[src/rtl/add_serial_pkg.sv]
// Shared definitions for the serial-adder operand sequencer.
// Latency: n/a (types and constants only).
// Backpressure: n/a.
package add_serial_pkg;

    localparam int WIDTH_DEFAULT   = 8;
    localparam int DEPTH_DEFAULT   = 4;
    // One load cycle followed by one shift per operand bit.
    localparam int LATENCY_DEFAULT = WIDTH_DEFAULT + 1;

    typedef enum logic [1:0] {
        S_IDLE  = 2'd0,
        S_ISSUE = 2'd1,
        S_WAIT  = 2'd2,
        S_HOLD  = 2'd3
    } state_t;

endpackage

[src/rtl/add_serial_seq_fifo.sv]
// Operand-pair FIFO: DW-bit wide, DEPTH entries, synchronous push/pop.
// Latency: a pushed entry is visible at o_head_dat the cycle after the push.
// Backpressure: pushes while full and pops while empty are ignored.
//
// Ports:
//   clk, rst          clock, synchronous active-high reset (clears pointers/count)
//   i_push/i_push_dat write side
//   i_pop             drop the head entry
//   o_head_dat        current head entry (undefined when empty)
//   o_count           registered occupancy, 0..DEPTH
//   o_full/o_empty    derived from o_count
module add_serial_seq_fifo #(
    parameter int DW    = 16,
    parameter int DEPTH = 4
) (
    input  logic                       clk,
    input  logic                       rst,
    input  logic                       i_push,
    input  logic [DW-1:0]              i_push_dat,
    input  logic                       i_pop,
    output logic [DW-1:0]              o_head_dat,
    output logic [$clog2(DEPTH):0]     o_count,
    output logic                       o_full,
    output logic                       o_empty
);
    localparam int AW = $clog2(DEPTH);

    logic [DW-1:0] r_mem [DEPTH];
    logic [AW-1:0] r_wr_ptr;
    logic [AW-1:0] r_rd_ptr;
    logic [AW:0]   r_count;
    logic          w_push;
    logic          w_pop;

    assign o_full     = (r_count == (AW+1)'(DEPTH));
    assign o_empty    = (r_count == '0);
    assign o_count    = r_count;
    assign o_head_dat = r_mem[r_rd_ptr];

    assign w_push = i_push & ~o_full;
    assign w_pop  = i_pop & ~o_empty;

    // Storage carries no reset; only pointers and count define validity.
    always_ff @(posedge clk) begin
        if (w_push) begin
            r_mem[r_wr_ptr] <= i_push_dat;
        end
    end

    // DEPTH is a power of two, so the pointers wrap naturally.
    always_ff @(posedge clk) begin
        if (rst) begin
            r_wr_ptr <= '0;
            r_rd_ptr <= '0;
            r_count  <= '0;
        end else begin
            if (w_push) begin
                r_wr_ptr <= r_wr_ptr + 1'b1;
            end
            if (w_pop) begin
                r_rd_ptr <= r_rd_ptr + 1'b1;
            end
            case ({w_push, w_pop})
                2'b10:   r_count <= r_count + 1'b1;
                2'b01:   r_count <= r_count - 1'b1;
                default: r_count <= r_count;
            endcase
        end
    end

endmodule

[src/rtl/add_serial_seq.sv]
// Operand sequencer for the serial adder: queues pairs, issues one at a time, captures the sum.
// Latency: pair reaches the adder 2 cycles after acceptance; result valid LATENCY+1 cycles after add_en.
// Backpressure: in_ready drops when the FIFO is full; a result is held until res_ready.
//
// Ports:
//   clk, rst                  clock, synchronous active-high reset (adder shares rst)
//   in_valid/in_ready/in_a/b  operand pair input (valid/ready)
//   add_a/add_b/add_en        drive the adder; operands stay stable for the whole add
//   add_out                   adder result, final LATENCY cycles after the add_en cycle
//   res_valid/res_ready       result output (valid/ready)
//   res_sum                   captured sum, wraps mod 2^WIDTH
//   res_err                   adder self-check mismatch; only live when
//                             ADD_SERIAL_SEQ_CHECK_EN is defined, otherwise tied 0
module add_serial_seq
    import add_serial_pkg::*;
#(
    parameter int WIDTH   = WIDTH_DEFAULT,
    parameter int DEPTH   = DEPTH_DEFAULT,
    // Must be retuned together with WIDTH (WIDTH+1 for the serial adder).
    parameter int LATENCY = LATENCY_DEFAULT
) (
    input  logic             clk,
    input  logic             rst,
    input  logic             in_valid,
    output logic             in_ready,
    input  logic [WIDTH-1:0] in_a,
    input  logic [WIDTH-1:0] in_b,
    output logic [WIDTH-1:0] add_a,
    output logic [WIDTH-1:0] add_b,
    output logic             add_en,
    input  logic [WIDTH-1:0] add_out,
    output logic             res_valid,
    input  logic             res_ready,
    output logic [WIDTH-1:0] res_sum,
    output logic             res_err
);
    localparam int CNT_W  = $clog2(LATENCY + 1);
    localparam int FCNT_W = $clog2(DEPTH) + 1;
    localparam int PAIR_W = 2 * WIDTH;

    state_t            r_state;
    state_t            w_state_nxt;
    logic [CNT_W-1:0]  r_cnt;
    logic [WIDTH-1:0]  r_add_a;
    logic [WIDTH-1:0]  r_add_b;
    logic [WIDTH-1:0]  r_res_sum;
    logic              r_res_valid;

    logic [PAIR_W-1:0] w_head;
    logic [FCNT_W-1:0] w_fifo_count;
    logic              w_fifo_full;
    logic              w_fifo_empty;
    logic              w_fifo_push;
    logic              w_load;
    logic              w_issue;
    logic              w_wait_done;
    logic              w_accept;

    // Registered count only: a pop in the same cycle does not open a slot early.
    assign in_ready    = (w_fifo_count != FCNT_W'(DEPTH));
    assign w_fifo_push = in_valid & ~w_fifo_full;

    // The head stays in the FIFO until its sum is captured, so a slot frees
    // only once the add has finished.
    add_serial_seq_fifo #(
        .DW    (PAIR_W),
        .DEPTH (DEPTH)
    ) u_fifo (
        .clk        (clk),
        .rst        (rst),
        .i_push     (w_fifo_push),
        .i_push_dat ({in_a, in_b}),
        .i_pop      (w_wait_done),
        .o_head_dat (w_head),
        .o_count    (w_fifo_count),
        .o_full     (w_fifo_full),
        .o_empty    (w_fifo_empty)
    );

    // ---------------------------------------------------------------- FSM
    always_ff @(posedge clk) begin
        if (rst) begin
            r_state <= S_IDLE;
        end else begin
            r_state <= w_state_nxt;
        end
    end

    always_comb begin
        w_state_nxt = r_state;
        unique case (r_state)
            S_IDLE:  if (!w_fifo_empty)                              w_state_nxt = S_ISSUE;
            S_ISSUE:                                                 w_state_nxt = S_WAIT;
            S_WAIT:  if (r_cnt == CNT_W'(LATENCY))                   w_state_nxt = S_HOLD;
            S_HOLD:  if (r_res_valid && res_ready)                   w_state_nxt = S_IDLE;
            default:                                                 w_state_nxt = S_IDLE;
        endcase
    end

    // HOLD and IDLE each contribute one idle cycle between issues, which is
    // what lets the adder fall back to its own idle state.
    always_comb begin
        w_load      = 1'b0;
        w_issue     = 1'b0;
        w_wait_done = 1'b0;
        w_accept    = 1'b0;
        unique case (r_state)
            S_IDLE:  w_load      = ~w_fifo_empty;
            S_ISSUE: w_issue     = 1'b1;
            S_WAIT:  w_wait_done = (r_cnt == CNT_W'(LATENCY));
            S_HOLD:  w_accept    = r_res_valid & res_ready;
            default: ;
        endcase
    end

    // ----------------------------------------------------------- datapath
    always_ff @(posedge clk) begin
        if (rst) begin
            r_add_a     <= '0;
            r_add_b     <= '0;
            r_cnt       <= '0;
            r_res_valid <= 1'b0;
            r_res_sum   <= '0;
        end else begin
            // Operands change only on IDLE->ISSUE and hold through WAIT/HOLD.
            if (w_load) begin
                {r_add_a, r_add_b} <= w_head;
            end

            // Counter value k in S_WAIT means k cycles have passed since add_en.
            if (w_issue) begin
                r_cnt <= CNT_W'(1);
            end else if (w_wait_done) begin
                r_cnt <= '0;
            end else if (r_state == S_WAIT) begin
                r_cnt <= r_cnt + 1'b1;
            end

            if (w_wait_done) begin
                r_res_sum   <= add_out;
                r_res_valid <= 1'b1;
            end else if (w_accept) begin
                r_res_valid <= 1'b0;
            end
        end
    end

`ifdef ADD_SERIAL_SEQ_CHECK_EN
    logic [WIDTH-1:0] w_ref_sum;
    logic             r_res_err;

    // Truncating add: the expected value wraps exactly like the adder.
    assign w_ref_sum = r_add_a + r_add_b;

    always_ff @(posedge clk) begin
        if (rst) begin
            r_res_err <= 1'b0;
        end else if (w_wait_done) begin
            r_res_err <= (add_out != w_ref_sum);
        end else if (w_accept) begin
            r_res_err <= 1'b0;
        end
    end

    assign res_err = r_res_err;
`else
    assign res_err = 1'b0;
`endif

    assign add_a     = r_add_a;
    assign add_b     = r_add_b;
    assign add_en    = w_issue;
    assign res_valid = r_res_valid;
    assign res_sum   = r_res_sum;

endmodule

[config.mk]
export PLATFORM = ihp-sg13g2
export DESIGN_NAME = add_serial_seq
export DESIGN_NICKNAME = d
export VERILOG_FILES = /design/src/rtl/add_serial_pkg.sv /design/src/rtl/add_serial_seq_fifo.sv /design/src/rtl/add_serial_seq.sv
export SDC_FILE = /design/constraint.sdc
export NUM_CORES = 1
export LEC_CHECK = 0
export ABC_AREA = 0
export BUFFER_PORTS_ARGS = -buffer_cell sg13g2_buf_2
export CAP_MARGIN = 20
export CORE_AREA = 20 20 151 154
export DETAILED_ROUTE_END_ITERATION = 16
export DIE_AREA = 0 0 171 174
export PLACE_DENSITY = 0.8
export SLEW_MARGIN = 20
export SYNTH_ARGS = -nofsm -noshare
export SYNTH_HDL_FRONTEND = slang
export SYNTH_SLANG_ARGS = --single-unit
[constraint.sdc]
create_clock -name clk -period 2 [get_ports clk]
set_input_delay 0.2 -clock clk [delete_from_list [all_inputs] [get_ports clk]]
set_output_delay 0.2 -clock clk [all_outputs]
set_load 0.1 [all_outputs]
[ihp-sg13g2_excerpts/config.mk]
# Some lines of ihp-sg13g2/config.mk
# A value set with ?= is a default, which the design's own settings replace.
export DONT_USE_CELLS += \
sg13g2_lgcp_1 \
sg13g2_sighold \
sg13g2_slgcp_1 \
sg13g2_dfrbp_2
export MIN_ROUTING_LAYER    ?= Metal2
export MAX_ROUTING_LAYER    ?= Metal5
[ihp-sg13g2_excerpts/tech.lef]
# Some lines of ihp-sg13g2/lef/sg13g2_tech.lef
LAYER Metal2
  TYPE ROUTING ;
  DIRECTION VERTICAL ;
  PITCH 0.48 ;
  WIDTH 0.20 ;
END Metal2
LAYER Metal3
  TYPE ROUTING ;
  DIRECTION HORIZONTAL ;
  PITCH 0.42 ;
  WIDTH 0.20 ;
END Metal3
LAYER Metal4
  TYPE ROUTING ;
  DIRECTION VERTICAL ;
  PITCH 0.48 ;
  WIDTH 0.20 ;
END Metal4
LAYER Metal5
  TYPE ROUTING ;
  DIRECTION HORIZONTAL ;
  PITCH 0.42 ;
  WIDTH 0.20 ;
END Metal5
# Some lines of ihp-sg13g2/lef/sg13g2_stdcell.lef
SITE CoreSite
  CLASS CORE ;
  SIZE 0.48 BY 3.78 ;
END CoreSite
[ihp-sg13g2_excerpts/setRC.tcl]
# Some lines of ihp-sg13g2/setRC.tcl
# Resistance in kohm and capacitance in pF, per um of wire. Final timing uses extracted values instead.
set_layer_rc -layer Metal2 -resistance 2.53519E-03 -capacitance 1.69121E-04
set_layer_rc -layer Metal3 -resistance 1.54329E-03 -capacitance 1.82832E-04
set_layer_rc -layer Metal4 -resistance 6.31424E-04 -capacitance 1.66454E-04
set_layer_rc -layer Metal5 -resistance 6.84051E-04 -capacitance 8.57431E-05
set_wire_rc -signal -resistance 2.07259E-03 -capacitance 1.73072E-04
set_wire_rc -clock -resistance 2.48603E-03 -capacitance 1.44812E-04
[ihp-sg13g2_excerpts/cells.lib]
/* An excerpt, not the whole library; the values are those that the flow read. It holds, for a
   selection of cell families, the type with the most instances after synthesis of the first run.
   Some cells of the worst setup path after synthesis of the first run are included. Some of that
   path's arcs have their delay table, with only the index points near the path's slews and loads.
   Further tables are examples, with their first few index points only. Everything else is left out.
   */
/* ihp-sg13g2/lib/sg13g2_stdcell_typ_1p20V_25C.lib */
library (sg13g2_stdcell_typ_1p20V_25C) {
  delay_model : table_lookup;
  capacitive_load_unit (1,pf);
  leakage_power_unit : "1pW";
  time_unit : "1ns";
  voltage_unit : "1V";
  input_threshold_pct_fall : 50;
  input_threshold_pct_rise : 50;
  nom_temperature : 25;
  nom_voltage : 1.2;
  output_threshold_pct_fall : 50;
  output_threshold_pct_rise : 50;
  slew_lower_threshold_pct_fall : 20;
  slew_lower_threshold_pct_rise : 20;
  slew_upper_threshold_pct_fall : 80;
  slew_upper_threshold_pct_rise : 80;
  operating_conditions (sg13g2_stdcell_typ_1p20V_25C) {
    process : 1;
    temperature : 25;
    voltage : 1.2;
  }
  lu_table_template (TIMING_DELAY_7x7ds1) {
    variable_1 : input_net_transition;
    variable_2 : total_output_net_capacitance;
  }
  power_lut_template (passive_POWER_7x1ds1) {
    variable_1 : input_transition_time;
  }
  cell (sg13g2_a21oi_1) {
    area : 9.072;
    cell_leakage_power : 114.477;
    pin (Y) {
      direction : "output";
      function : "!((A1*A2)+B1)";
    }
    pin (A1) {
      direction : "input";
      capacitance : 0.00301392;
    }
    pin (A2) {
      direction : "input";
      capacitance : 0.00304949;
    }
    pin (B1) {
      direction : "input";
      capacitance : 0.00287829;
    }
  }
  cell (sg13g2_buf_2) {
    area : 9.072;
    pin (X) {
      direction : "output";
      function : "A";
      timing () {
        related_pin : "A";
        timing_sense : positive_unate;
        timing_type : combinational;
        cell_rise (TIMING_DELAY_7x7ds1) {
          index_1 ("0.0186, 0.0966, 0.174");
          index_2 ("0.001, 0.0468");
          values ( \
            "0.0560683, 0.126202", \
            "0.0935084, 0.164723", \
            "0.117733, 0.190429" \
          );
        }
      }
    }
    pin (A) {
      direction : "input";
      capacitance : 0.00261926;
    }
  }
  cell (sg13g2_dfrbpq_1) {
    area : 48.9888;
    cell_leakage_power : 510.516;
    pin (Q) {
      direction : "output";
      function : "IQ";
      timing () {
        related_pin : "CLK";
        timing_sense : non_unate;
        timing_type : rising_edge;
        cell_rise (TIMING_DELAY_7x7ds1) {
          index_1 ("0.0186, 0.0966");
          index_2 ("0.001, 0.0234, 0.039");
          values ( \
            "0.156312, 0.221556, 0.264872", \
            "0.193883, 0.259702, 0.303134" \
          );
        }
      }
    }
    pin (CLK) {
      direction : "input";
      capacitance : 0.00276968;
      internal_power () {
        rise_power (passive_POWER_7x1ds1) {
          index_1 ("0.0186, 0.0966, 0.174");
          values ( \
            "0.0110468, 0.0106605, 0.0106869" \
          );
        }
      }
    }
    pin (D) {
      direction : "input";
      capacitance : 0.00141962;
    }
    pin (RESET_B) {
      direction : "input";
      capacitance : 0.00508666;
    }
    ff (IQ,IQN) {
      clear : "RESET_B'";
      clocked_on : "CLK";
      next_state : "D";
    }
  }
  cell (sg13g2_mux2_1) {
    area : 18.144;
    cell_leakage_power : 246.339;
    pin (X) {
      direction : "output";
      function : "(!S*A0)+(S*A1)";
    }
    pin (A0) {
      direction : "input";
      capacitance : 0.00278055;
    }
    pin (A1) {
      direction : "input";
      capacitance : 0.00288461;
    }
    pin (S) {
      direction : "input";
      capacitance : 0.00505031;
    }
  }
  cell (sg13g2_nand2_1) {
    area : 7.2576;
    cell_leakage_power : 81.2456;
    pin (Y) {
      direction : "output";
      function : "!(A*B)";
    }
    pin (A) {
      direction : "input";
      capacitance : 0.00288593;
    }
    pin (B) {
      direction : "input";
      capacitance : 0.00297812;
    }
  }
  cell (sg13g2_nor2b_1) {
    area : 9.072;
    pin (Y) {
      direction : "output";
      function : "!(A+!B_N)";
      timing () {
        related_pin : "A";
        timing_sense : negative_unate;
        timing_type : combinational;
        cell_rise (TIMING_DELAY_7x7ds1) {
          index_1 ("0.0966, 0.174, 0.3294");
          index_2 ("0.001, 0.0234, 0.039");
          values ( \
            "0.0582541, 0.20336, 0.293643", \
            "0.0706163, 0.236802, 0.328509", \
            "0.0874777, 0.29499, 0.396034" \
          );
        }
      }
      timing () {
        related_pin : "B_N";
        timing_sense : positive_unate;
        timing_type : combinational;
        cell_rise (TIMING_DELAY_7x7ds1) {
          index_1 ("0.0186, 0.0966");
          index_2 ("0.108, 0.18");
          values ( \
            "0.689935, 1.10338", \
            "0.724119, 1.13847" \
          );
        }
      }
    }
    pin (A) {
      direction : "input";
      capacitance : 0.00292348;
    }
    pin (B_N) {
      direction : "input";
      capacitance : 0.00226593;
    }
  }
  cell (sg13g2_nor3_1) {
    area : 9.072;
    pin (Y) {
      direction : "output";
      function : "!(A+B+C)";
      timing () {
        related_pin : "B";
        timing_sense : negative_unate;
        timing_type : combinational;
        cell_fall (TIMING_DELAY_7x7ds1) {
          index_1 ("0.6408, 1.263");
          index_2 ("0.001, 0.0234");
          values ( \
            "0.12004, 0.28928", \
            "0.152371, 0.3957" \
          );
        }
      }
    }
    pin (A) {
      direction : "input";
      capacitance : 0.00301098;
    }
    pin (B) {
      direction : "input";
      capacitance : 0.00302226;
    }
    pin (C) {
      direction : "input";
      capacitance : 0.00289876;
    }
  }
}
Word-level counts from Yosys, hierarchy flattened
Memory sizes are Yosys's and may differ from the RTL's. A register that Yosys moved wholly into a read port is not among the register bits.
Cells that the tools add are included.
Widths: inputs -> output; s select.
{ "classes": {"add_sub_neg": 5, "n_eq_ne": 11, "muxes": 16, "bitwise_logic": 6, "n_reduce_logical": 8} }
{ "op_table": {"columns": ["op", "n"], "rows": [
  ["$mux 1", 11],
  ["$pmux 2 s4", 1],
  ["$eq 2x2->1 const B", 3],
  ["$mux 2", 3],
  ["$ne 2x2->1 const B", 3],
  ["$pmux 3 s2", 1],
  ["$add 2x1->2 const B", 2],
  ["$add 4x1->4 const B", 1],
  ["$and 1x1->1", 4],
  ["$eq 2x1->1 const B", 2],
  ["$eq 4x4->1 const B", 1],
  ["$reduce_bool 2->1", 2],
  ["$add 3x1->3 const B", 1],
  ["$eq 3x3->1 const B", 1],
  ["$logic_not 3->1", 1],
  ["$ne 3x3->1 const B", 1],
  ["$reduce_and 3->1", 1],
  ["$reduce_bool 3->1", 1],
  ["$reduce_or 3->1", 1],
  ["$sub 3x1->3 const B", 1],
  ["$logic_not 2->1", 1],
  ["$not 1->1", 2],
  ["$logic_and 1x1->1", 1]
]} }
{ "totals": {"reg_bits": 22, "ramBits": 64, "out_inout_bits": 28, "memories": 1} }
{ "mem_list": {"columns": ["name", "depth", "word_bits", "read_ports", "rd_ports_with_merged_regs", "wr", "line", "text"], "rows": [
  ["u_fifo.r_mem", 4, 16, 1, 1, 1, "add_serial_seq_fifo.sv:28", "logic [DW-1:0] r_mem [DEPTH];"]
]} }

Longest topological paths before layout
Gate-level depths: netlist of the first run.
{ "logic_depth": {"ltp_word": 6, "mapped_depth": 7} }

Hierarchy
Synthesis of the first run repeated with hierarchy kept, for this count alone.
{ "unflattened": {"cells_unflattened": 369, "hier_area_um2": 8772.5} }
{ "by_module_without_submodules": {"columns": ["module", "instances", "cells_each", "area_per_inst_um2", "seq_area_each_um2"], "rows": [
  ["add_serial_seq_fifo", 1, 210, 6022.0, 3576.2],
  ["add_serial_seq", 1, 159, 2750.6, 1518.7]
]} }

Worst setup path before layout of the first run
Ideal clock, no wire load.
{ "synth_path": {"path_kind": "register to register", "from": "reg r_state[0]", "to": "reg r_cnt[0]", "t_arrival_ns": 1.207, "required_ns": 1.873, "path_slack_ns": 0.666, "stages_incl_launch_ff": 5, "n_path_buf": 1, "cell_sequence": "dfrbpq_1 buf_2 nor2b_1 nor3_1 nor2b_1"} }
{ "synth_via": {"elab_cells_between_ends": 7, "classes_between": "eq/ne: 2; mux: 4; reduce/logical: 1"} }
{ "synth_rtl": {"columns": ["item", "line", "text"], "rows": [
  ["from (decl)", "add_serial_seq.sv:41", "state_t r_state;"],
  ["from (signal assigned)", "add_serial_seq.sv:85", "r_state <= w_state_nxt;"],
  ["$eq 2x1->1 (*)", "add_serial_seq.sv:107", "unique case (r_state)"],
  ["$mux 1 (*)", "add_serial_seq.sv:107", null],
  ["net add_en", "add_serial_seq.sv:30", "output logic add_en,"],
  ["$reduce_bool 3->1 (no line) / $mux 1 (equally long branches)", null, null],
  ["to (signal assigned)", "add_serial_seq.sv:136", "r_cnt <= r_cnt + 1'b1;"],
  ["to (decl)", "add_serial_seq.sv:43", "logic [CNT_W-1:0] r_cnt;"]
]} }
The timed path passes the listed nets; every way through them passes the cells marked *.
A chain may end at the register's enable or synchronous reset.

Final worst setup path of the first run
{ "layout_path": {"from": "reg u_fifo.r_count[0] (netlist: u_fifo.o_count[0])", "to": "mem u_fifo.r_mem[3][15]"} }
{ "layout_via": {"elab_chain_len": 6} }
{ "layout_rtl": {"columns": ["item", "line", "text"], "rows": [
  ["from (decl)", "add_serial_seq_fifo.sv:31", "logic [AW:0] r_count;"],
  ["from (signal assigned)", "add_serial_seq_fifo.sv:64", "2'b10: r_count <= r_count + 1'b1;"],
  ["from (signal assigned)", "add_serial_seq_fifo.sv:65", "2'b01: r_count <= r_count - 1'b1;"],
  ["from (signal assigned)", "add_serial_seq_fifo.sv:66", "default: r_count <= r_count;"],
  ["$eq 3x3->1 (*)", "add_serial_seq_fifo.sv:35", "assign o_full = (r_count == (AW+1)'(DEPTH));"],
  ["$not 1->1 (*)", "add_serial_seq_fifo.sv:40, add_serial_seq.sv:61", null],
  ["$and 1x1->1", "add_serial_seq.sv:61", "assign w_fifo_push = in_valid & ~w_fifo_full;"],
  ["$and 1x1->1 (*)", "add_serial_seq_fifo.sv:40", "assign w_push = i_push & ~o_full;"],
  ["$mux 1 (*)", "add_serial_seq_fifo.sv:45", "if (w_push) begin"],
  ["$mux 1 (not written as such) (*)", "add_serial_seq_fifo.sv:46", "r_mem[r_wr_ptr] <= i_push_dat;"],
  ["to (decl)", "add_serial_seq_fifo.sv:28", null]
]} }
Every way passes the cells marked *; elsewhere a longest branch is shown, timed or not.

Use of the excerpt's cells after synthesis of the first run
{ "synth_cell_usage": {"columns": ["lib_cell", "n", "total_area_um2"], "rows": [
  ["dfrbpq_1", 102, 4996.9],
  ["nand2_1", 50, 362.9],
  ["mux2_1", 47, 852.8],
  ["a21oi_1", 30, 272.2],
  ["nor2b_1", 5, 45.4],
  ["buf_2", 4, 36.3],
  ["nor3_1", 3, 27.2],
  ["other types (28)", 113, 1818.0],
  ["all cells", 354, 8411.6]
]} }

Slew, load and delay along the worst setup path after synthesis of the first run
Ideal clock, no wire load.
{ "synth_path_start": {"path_kind": "register to register", "launch_clk_at_ns": 0.0000} }
{ "synth_arcs": {"columns": ["lib_cell", "pins", "edges", "input_slew_ns", "load_pF", "arc_delay_ns", "t_out_ns"], "rows": [
  ["dfrbpq_1", "CLK to Q", "rise to rise", 0.0000, 0.0052, 0.1596, 0.1596],
  ["buf_2", "A to X", "rise to rise", 0.0333, 0.0315, 0.1100, 0.2695],
  ["nor2b_1", "B_N to Y", "rise to rise", 0.0746, 0.1090, 0.7202, 0.9898],
  ["nor3_1", "B to Y", "rise to fall", 0.8957, 0.0028, 0.1498, 1.1396],
  ["nor2b_1", "A to Y", "fall to rise", 0.1359, 0.0014, 0.0674, 1.2069]
]} }
{ "synth_capture": {"t_arrival_ns": 1.2069, "required_ns": 1.8734, "path_slack_ns": 0.6665} }

==> run metrics, run 1 <==
time the worst path needs with I/O delays and setup 1.50 ns; Slew Limit Fails 0; post-CTS setup repair buffer count 0; TritonCTS clock tree built; All-Layer GR Usage 0.0638; Mapped Cells around 350; DR WL Metal4 210 um; CP arrival 1.72 ns; Main synth FF type dfrbpq_1; RR Startpoint u_fifo.o_count[0]; count leader, synth dfrbpq_1; clock skew 0.00709 ns; hold buffers post-CTS 0; Clock Latency Late Sink 0.34 ns; Yosys cell types 35; top cell type's share of synthesized area 0.594; Metal3 wire len 5720 um; top post-synthesis cells by area dfrbpq_1 59%, mux2_1 10%, mux4_1 7.2%; Post-synth top cells 102 x dfrbpq_1, 50 x nand2_1, 47 x mux2_1, 30 x a21oi_1, 18 x mux2_2; DP HPWL 10700 um; final net count 561; Starting DRT DRC Count 131; RSZ-0062 raised after global routing no; vias per inst ~5.5; Antenna Nets Post-Route 0; Avg Cell Area, Syn approximately 24 um2; Critical Path Source u_fifo.o_count[0]; RePlAce Congestion 0.471; CP startpoint kind flop; final hold viol count 0; post-layout util 0.599; total grt overflow 0; Leak Pwr 477 nW; Clock H-tree levels 4; clk slew on worst S/H paths 0.04 ns; First-pass DRT Iterations 4; io pins 56; Root Buffer buf_4; MaxCap Viol Count 0; DIE AREA ~30000 um2; Setup TNS 0 ns; Post-Syn Area 8410 um2; ANT cells 0; Die W 171 um; Switching Share 0.181; FP Rows 34; logic gate share of total power 0.123; via count 2991; Buffers on Ports 54; final period utilization 0.750; clock power share 0.209; WL final around 14000 um; initial antenna violation count 0; Worst R2R End u_fifo.r_mem[3][15]; routed len/inst roughly 25 um; first-pass GRT wire length 21400 um; final setup fails 0; Longest Clk Path Bufs 2; sequential cell area fraction in the yosys report 0.594; kind of end point of the critical path flop; crit path max fanout 8; outcome complete, but fails checks; worst hold path type in2reg; Initial Util 0.501; Synth warnings 1; R2R depth 6; max-fanout violation count 1; clk sinks ~100; wire length on Metal2 around 7800 um; dpl ws about 0.5 ns; Num CTS Buffers 17; Tot Pwr 0.00530 W; core region area about 17000 um2; Crit path required time about 2.2 ns; Int Power between 0.004 and 0.005 W; Sw Pwr 0.000962 W; power per cell area 527 nW/um2; power share of the sequential group 0.668; Yosys top cell by area dfrbpq_1; Layout Area Growth over Synthesis 19.5%; share of cells above drive strength 1 0.189; final worst slack ~0.5 ns; Worst VDD drop 8.32 mV; normalized max-slew margin 0.845; # Taps 0; worst setup path endpoint u_fifo.r_mem[3][15]; detailed-route DRC error count 0; R2R setup slack 0.50 ns; vias in the first global route ~3.2k; largest net degree at the start of global routing 17; WS Path Type reg2reg; # resized after CTS 0; failing checks max-fanout violations; highest clock rate 667 MHz; Synth Register Bits 102; die height 174 um; worst slew pin tran a little under 0.4 ns
## area by class of cell
type | count | area (um2)
multi-input combinational | 226 | 3160
fill | 832 | 6730
sequential | 102 | 5000
timing repair buffer | 79 | 679
clock inverter | 10 | 54.4
clock buffer | 17 | 392
inverter | 4 | 21.8
tie | 103 | 748
## layer usage
metal   up-vias  share of wire  track usage
Metal1     1612              -            -
Metal2     1339           0.57        0.167
Metal3       40           0.42       0.0957
Metal4        0          0.015     0.000150
Metal5        -              0            0
## worst min path at each step
stage,from,endpoint,cells after the start
after global placement,res_sum[0],res_sum[0],2
after floorplan,u_fifo.r_mem[1][0],u_fifo.r_mem[1][0],1
after CTS,rst,r_cnt[1],2
after global routing,rst,r_cnt[1],2
after detailed placement,add_a[0],add_a[0],2
final,rst,r_cnt[1],2
## state kept, by name, summed over array words and instances, names as in the netlist
name	count
u_fifo.r_mem	64
add_a	8
add_b	8
res_sum	8
r_cnt	4
u_fifo.o_count	3
r_state	2
u_fifo.r_rd_ptr	2
u_fifo.r_wr_ptr	2
res_valid	1
## placed cells by master (no fill, tap or decap), types with 2 or more instances in the layout
master / count
and4_1: 2
xor2_1: 3
inv_1: 14
nor2b_1: 5
and2_1: 2
xnor2_1: 4
a21o_1: 2
tiehi: 102
nor3_2: 3
nand3_1: 5
mux2_1: 47
buf_8: 16
buf_2: 58
nor2_1: 9
nor4_1: 3
nand2b_1: 5
dfrbpq_1: 102
nand3b_1: 2
buf_1: 21
a21oi_1: 30
mux4_1: 16
nand2_1: 50
o21ai_1: 8
nor3_1: 3
mux2_2: 18
## logic make-up (layout without fill, tap and decap cells)
family / count (synthesis) / in the layout / share of synthesized area
flops: 102 / 102 / 0.594
other cells: 2 / 103 / 0.00173
simple gates: 98 / 98 / 0.103
buf+inv: 24 / 110 / 0.0285
xor+xnor: 7 / 7 / 0.0121
compound gates: 40 / 40 / 0.0440
mux: 81 / 81 / 0.217
## through the flow
step	instance area, um2	hold WS [ns]	instances
CTS	10100	0.0109	541
detailed placement	9610	0.293	514
floorplan	9140	0.299	455
finish	10100	0.0243	541
global route	10100	0.00745	541
global placement	9610	0.285	514
## critical path, cell delays in order (launching register included)
cell and delay [ns]:
dfrbpq_1 0.23, nand2b_2 0.15, o21ai_1 0.33, nor2_2 0.13, nand2_2 0.06, buf_1 0.25, mux2_1 0.23
## power groups by stage
stage	registers, W	clock network, W	logic (W)
4_1_cts	0.00354	0.00113	0.000653
5_1_grt	0.00358	0.00120	0.000700
2_1_floorplan	0.00360	0	0.000436
6_report	0.00354	0.00111	0.000651
3_5_place_dp	0.00357	0	0.000647
3_3_place_gp	0.00356	0	0.000628
No activity file was read; power rests on OpenSTA's default activity.
==> run 2, diff against run 1 <==
==> constraint.sdc (replaced) <==
create_clock -name clk -period 1.4 [get_ports clk]
set_input_delay 0.14 -clock clk [delete_from_list [all_inputs] [get_ports clk]]
set_output_delay 0.14 -clock clk [all_outputs]
set_load 0.1 [all_outputs]
==> run 2 against run 1 <==
  * The flow still finishes with violations (max-fanout violations)
  * Largest power group unchanged
  * Critical path type is now reg2out
  * Clock-buffer cell count unchanged
  * Total power up 43%
  * Largest cell class unchanged
  * Critical path depth decreased by 3
  * Non-clock buffer count up 25
  * Combinational power is 49% higher
  * First-iteration DRC count fell by 1.5%
  * Via count rose by 1.9%
  * Die area stayed put
==> run metrics, run 2 (same netlist as run 1, synthesis figures left out) <==
Int Power 0.00623 W; All-Layer GR Usage 0.0643; largest net degree at the start of global routing 17; core region area 16800 um2; Layout Area Growth over Synthesis 23.9%; share of cells above drive strength 1 0.184; # Taps 0; WS Path Type reg2out; vias per inst approximately 5.4; routed len/inst 24.4 um; CP arrival 1.18 ns; first-pass GRT wire length between 20000 and 25000 um; hold path endpoint u_fifo.r_mem[3][9]; FP Rows 34; Worst Hold Margin 0.0227 ns; dpl ws between 0.1 and 0.15 ns; MaxCap Viol Count 0; Buffers on Ports 54; kind of end point of the critical path primary output; R2R depth 6; final period utilization 0.941; Clock H-tree levels 4; clk slew on worst S/H paths 0.04 ns; normalized max-slew margin 0.851; R2R setup slack 0.09 ns; clock skew between 0.002 and 0.003 ns; Buf/Inv on CP 2; clock power share 0.208; worst hold path type in2reg; Crit path required time 1.26 ns; largest reg by FF count u_fifo.r_mem; RePlAce Congestion around 0.47; Clock Latency Late Sink 0.33 ns; highest clock rate 759 MHz; placed cells 519; power share of the sequential group 0.664; Initial Util 0.501; delay-heaviest family, CP buffers and inverters; max-fanout violation count 1; via count 3048; TritonCTS clock tree built; final net count 586; Antenna Nets Post-Route 0; vias in the first global route 3222; Slowest-stage cell, CP dfrbpq_1; Leak Pwr 465 nW; time the worst path needs with I/O delays and setup 1.32 ns; final hold viol count 0; CP peak stage delay 0.26 ns; die height approximately 170 um; max FFs per register between 60 and 70; final worst slack around 0.082 ns; Num CTS Buffers 17; Root Buffer buf_4; detailed-route DRC error count 0; Die W 171 um; Worst VDD drop roughly 10 mV; RSZ-0062 raised after global routing no; io pins 56; Longest Clk Path Bufs 2; Non-Filler Instances 566; WL final 13800 um; crit path max fanout 8; ANT cells 0; # resized after CTS 0; Starting DRT DRC Count 129; power per cell area 729 nW/um2; final setup fails 0; logic gate share of total power 0.128; total grt overflow 0; Critical Path Source r_state[0]; Slew Limit Fails 0; Worst Hold Depth 2; outcome complete, but fails checks; First-pass DRT Iterations 4; initial antenna violation count 0; post-CTS setup repair buffer count 0; worst hold start in_a[1]; clk sinks 102; Switching Share 0.180; DP HPWL ~11000 um; Worst R2R End u_fifo.r_mem[3][4]; commonest non-fill, non-tap cells in the layout 102 x dfrbpq_1, 102 x tiehi, 59 x buf_2; CP Cell Sequence buf_1 -> nor2b_1 -> buf_2; failing checks max-fanout violations; hold buffers post-CTS 10; DIE AREA 29800 um2; RR Startpoint u_fifo.o_count[2]; CP startpoint kind flop; Setup TNS 0 ns; worst slew pin tran around 0.37 ns; Sw Pwr between 0.001 and 0.0015 W
[run 2: final cells by class]
class	count	area (um2)
inverter	4	21.8
clock inverter	10	54.4
multi-input combinational	226	3160
clock buffer	17	392
sequential	102	5000
timing repair buffer	104	1050
tie	103	748
fill	806	6360
[run 2: worst max-delay path by stage]
| stage | end | slack, ns | depth (start not counted) |
|---|---|---|---|
| after floorplan | r_cnt[0] | 0.07 | 4 |
| after global placement | u_fifo.r_mem[3][1] | 0.18 | 6 |
| after detailed placement | u_fifo.r_mem[3][4] | 0.10 | 6 |
| after CTS | add_en | 0.08 | 3 |
| after global routing | res_sum[2] | 0.002 | 5 |
| final | add_en | 0.08 | 3 |
[run 2: layer usage]
metal / vias up / track usage / routed length (um)
Metal4: 0 / 0 / 161
Metal5: - / 0 / 0
Metal3: 30 / 0.0974 / 5740
Metal2: 1355 / 0.167 / 7910
Metal1: 1663 / - / -
[run 2: per-stage QoR]
step / utilization / instance area, um2 / total power, W
floorplan: - / 9140 / 0.00577
global placement: 0.575 / 9650 / 0.00596
detailed placement: 0.575 / 9650 / 0.00603
CTS: 0.611 / 10300 / 0.00763
global route: 0.621 / 10400 / 0.00786
finish: 0.621 / 10400 / 0.00760
[run 2: power groups by stage]
stage               Combinational, W  Clock (W)  Sequential, W
floorplan                   0.000622          0        0.00515
global placement            0.000901          0        0.00506
detailed placement          0.000930          0        0.00510
CTS                         0.000954    0.00162        0.00505
global route                 0.00105    0.00172        0.00510
finish                      0.000969    0.00158        0.00505
==> run 3, diff against run 2 <==
--- a/config.mk
+++ b/config.mk
@@ -8,10 +8,10 @@
 export ABC_AREA = 0
 export BUFFER_PORTS_ARGS = -buffer_cell sg13g2_buf_2
 export CAP_MARGIN = 20
-export CORE_AREA = 20 20 151 154
+export CORE_AREA = 20 20 158 161
 export DETAILED_ROUTE_END_ITERATION = 16
-export DIE_AREA = 0 0 171 174
-export PLACE_DENSITY = 0.8
+export DIE_AREA = 0 0 178 181
+export PLACE_DENSITY = 0.74
 export SLEW_MARGIN = 20
 export SYNTH_ARGS = -nofsm -noshare
 export SYNTH_HDL_FRONTEND = slang
==> run 3 against run 2 <==
  * The run still ends with max-fanout violations unresolved
  * Clock skew rose by 0.0013 ns
  * Sequential cell count is the same
  * Sequential power about the same
  * Via count down 1.2%
  * Critical path depth up 2
  * Worst setup slack improved by 0.080 ns
  * Routed wire length decreased by 1.8%
  * Cell area up 0.91%
  * Critical path type is now reg2reg
  * Largest cell class unchanged
==> run metrics, run 3 (same netlist as run 1, synthesis figures left out) <==
outcome complete, but fails checks; failing checks max-fanout violations; Num CTS Buffers 17; DP HPWL 10500 um; power per cell area 722 nW/um2; vias per inst 5.25; clock power share 0.209; Antenna Nets Post-Route 0; core region area 18700 um2; Root Buffer buf_4; First-pass DRT Iterations 4; Slew Limit Fails 0; ANT cells 0; All-Layer GR Usage 0.0584; worst slew pin tran 0.320 ns; clock skew between 0.004 and 0.005 ns; CP arrival between 1 and 1.5 ns; Worst VDD drop around 12 mV; max-fanout violation count 1; Die W 178 um; CP startpoint kind flop; FP Rows 36; Sw Pwr approximately 0.0014 W; final net count 593; RR Startpoint r_state[1]; Starting DRT DRC Count 100; share of cells above drive strength 1 0.180; total grt overflow 0; # Taps 0; Longest Clk Path Bufs 2; largest reg by FF count u_fifo.r_mem; DIE AREA ~32000 um2; via count 3011; WS Path Type reg2reg; R2R setup slack 0.16 ns; detailed-route DRC error count 0; R2R depth 5; Buffers on Ports 54; clk sinks 102; first-pass GRT wire length 21300 um; WL final about 14000 um; crit path max fanout 8; final hold viol count 0; post-layout util 0.561; max FFs per register 64; CP Cell Sequence inv_1 -> nor4_2 -> buf_1 -> nand2_1 -> a21oi_1; Initial Util 0.449; commonest non-fill, non-tap cells in the layout 102 x dfrbpq_1, 102 x tiehi, 58 x buf_2; Worst Hold Depth 2; Slowest-stage cell, CP nor4_2; initial antenna violation count 0; io pins 56; Crit path required time 1.61 ns; largest net degree at the start of global routing 17; kind of end point of the critical path flop; Int Power 0.00624 W; Layout Area Growth over Synthesis 25.0%; RePlAce Congestion approximately 0.48; Worst R2R End res_sum[5]; DR WL Metal4 240 um; normalized max-slew margin 0.872; Metal3 wire len 5830 um; worst hold path type in2reg; die height 181 um; power share of the sequential group 0.664; logic gate share of total power 0.127; Clock Latency Late Sink 0.34 ns; highest clock rate roughly 810 MHz; Clock H-tree levels 4; Switching Share 0.179; Buf/Inv on CP 2; CP peak stage delay 0.32 ns; TritonCTS clock tree built; final setup fails 0; delay-heaviest family, CP simple AND/OR/NAND/NOR gates; final period utilization 0.884; clk slew on worst S/H paths 0.04 ns; hold path endpoint u_fifo.r_mem[2][7]; Worst Hold Margin 0.0250 ns; MaxCap Viol Count 0; vias in the first global route 3234; time the worst path needs with I/O delays and setup 1.24 ns; worst hold start in_b[7]; Leak Pwr 581 nW; Setup TNS 0 ns; wire length on Metal2 7500 um; RSZ-0062 raised after global routing no; routed len/inst 23.7 um
run 3: what timing repair did:
item | 4_1_cts | 5_1_grt
hold buffers | 12 | 12
setup buffers | 0 | 0
hold endpoints to repair | 13 | 21
resized for setup | 0 | 0
run 3: worst max-delay path by stage:
| stage | startpoint | to | cells after the start |
|---|---|---|---|
| 4_1_cts | r_state[0] | add_en | 2 |
| 6_report | r_state[1] | res_sum[5] | 5 |
| 5_1_grt | r_cnt[0] | res_sum[5] | 5 |
| 2_1_floorplan | r_state[0] | r_cnt[0] | 4 |
| 3_3_place_gp | u_fifo.o_count[0] | add_b[1] | 6 |
| 3_5_place_dp | r_state[1] | res_sum[5] | 5 |
run 3: worst register-to-register path: stages, from the launching register on:
cell and delay, ns:
dfrbpq_1 0.24, inv_1 0.13, nor4_2 0.33, buf_1 0.25, nand2_1 0.09, a21oi_1 0.07
run 3: per-stage QoR:
step | setup WS (ns) | power, W | area [um2] | std cells
floorplan | 0.0665 | 0.00577 | 9140 | 455
global placement | 0.228 | 0.00597 | 9680 | 522
detailed placement | 0.173 | 0.00602 | 9680 | 522
CTS | 0.146 | 0.00764 | 10300 | 561
global route | 0.0128 | 0.00788 | 10500 | 573
finish | 0.162 | 0.00760 | 10500 | 573
run 3: layout make-up:
| class | instances | area (um2) |
|---|---|---|
| clock buffers | 17 | 392 |
| clock inverters | 10 | 54.4 |
| fillers | 975 | 8230 |
| inverters | 4 | 21.8 |
| multi-input cells | 226 | 3160 |
| flip-flops and latches | 102 | 5000 |
| tie cells | 103 | 748 |
| repair buffers | 111 | 1140 |
run 3: metal layers:
layer   vias up  GRT usage  share of wire
Metal5        -          0              0
Metal4        0          0          0.018
Metal3       32     0.0902           0.43
Metal2     1297      0.150           0.55
Metal1     1682          -              -
run 3: power groups by stage:
stage | clock, W | combinational (W) | sequential (W)
2_1_floorplan | 0 | 0.000622 | 0.00515
3_3_place_gp | 0 | 0.000903 | 0.00507
3_5_place_dp | 0 | 0.000923 | 0.00510
4_1_cts | 0.00163 | 0.000951 | 0.00506
5_1_grt | 0.00174 | 0.00104 | 0.00510
6_report | 0.00159 | 0.000965 | 0.00505
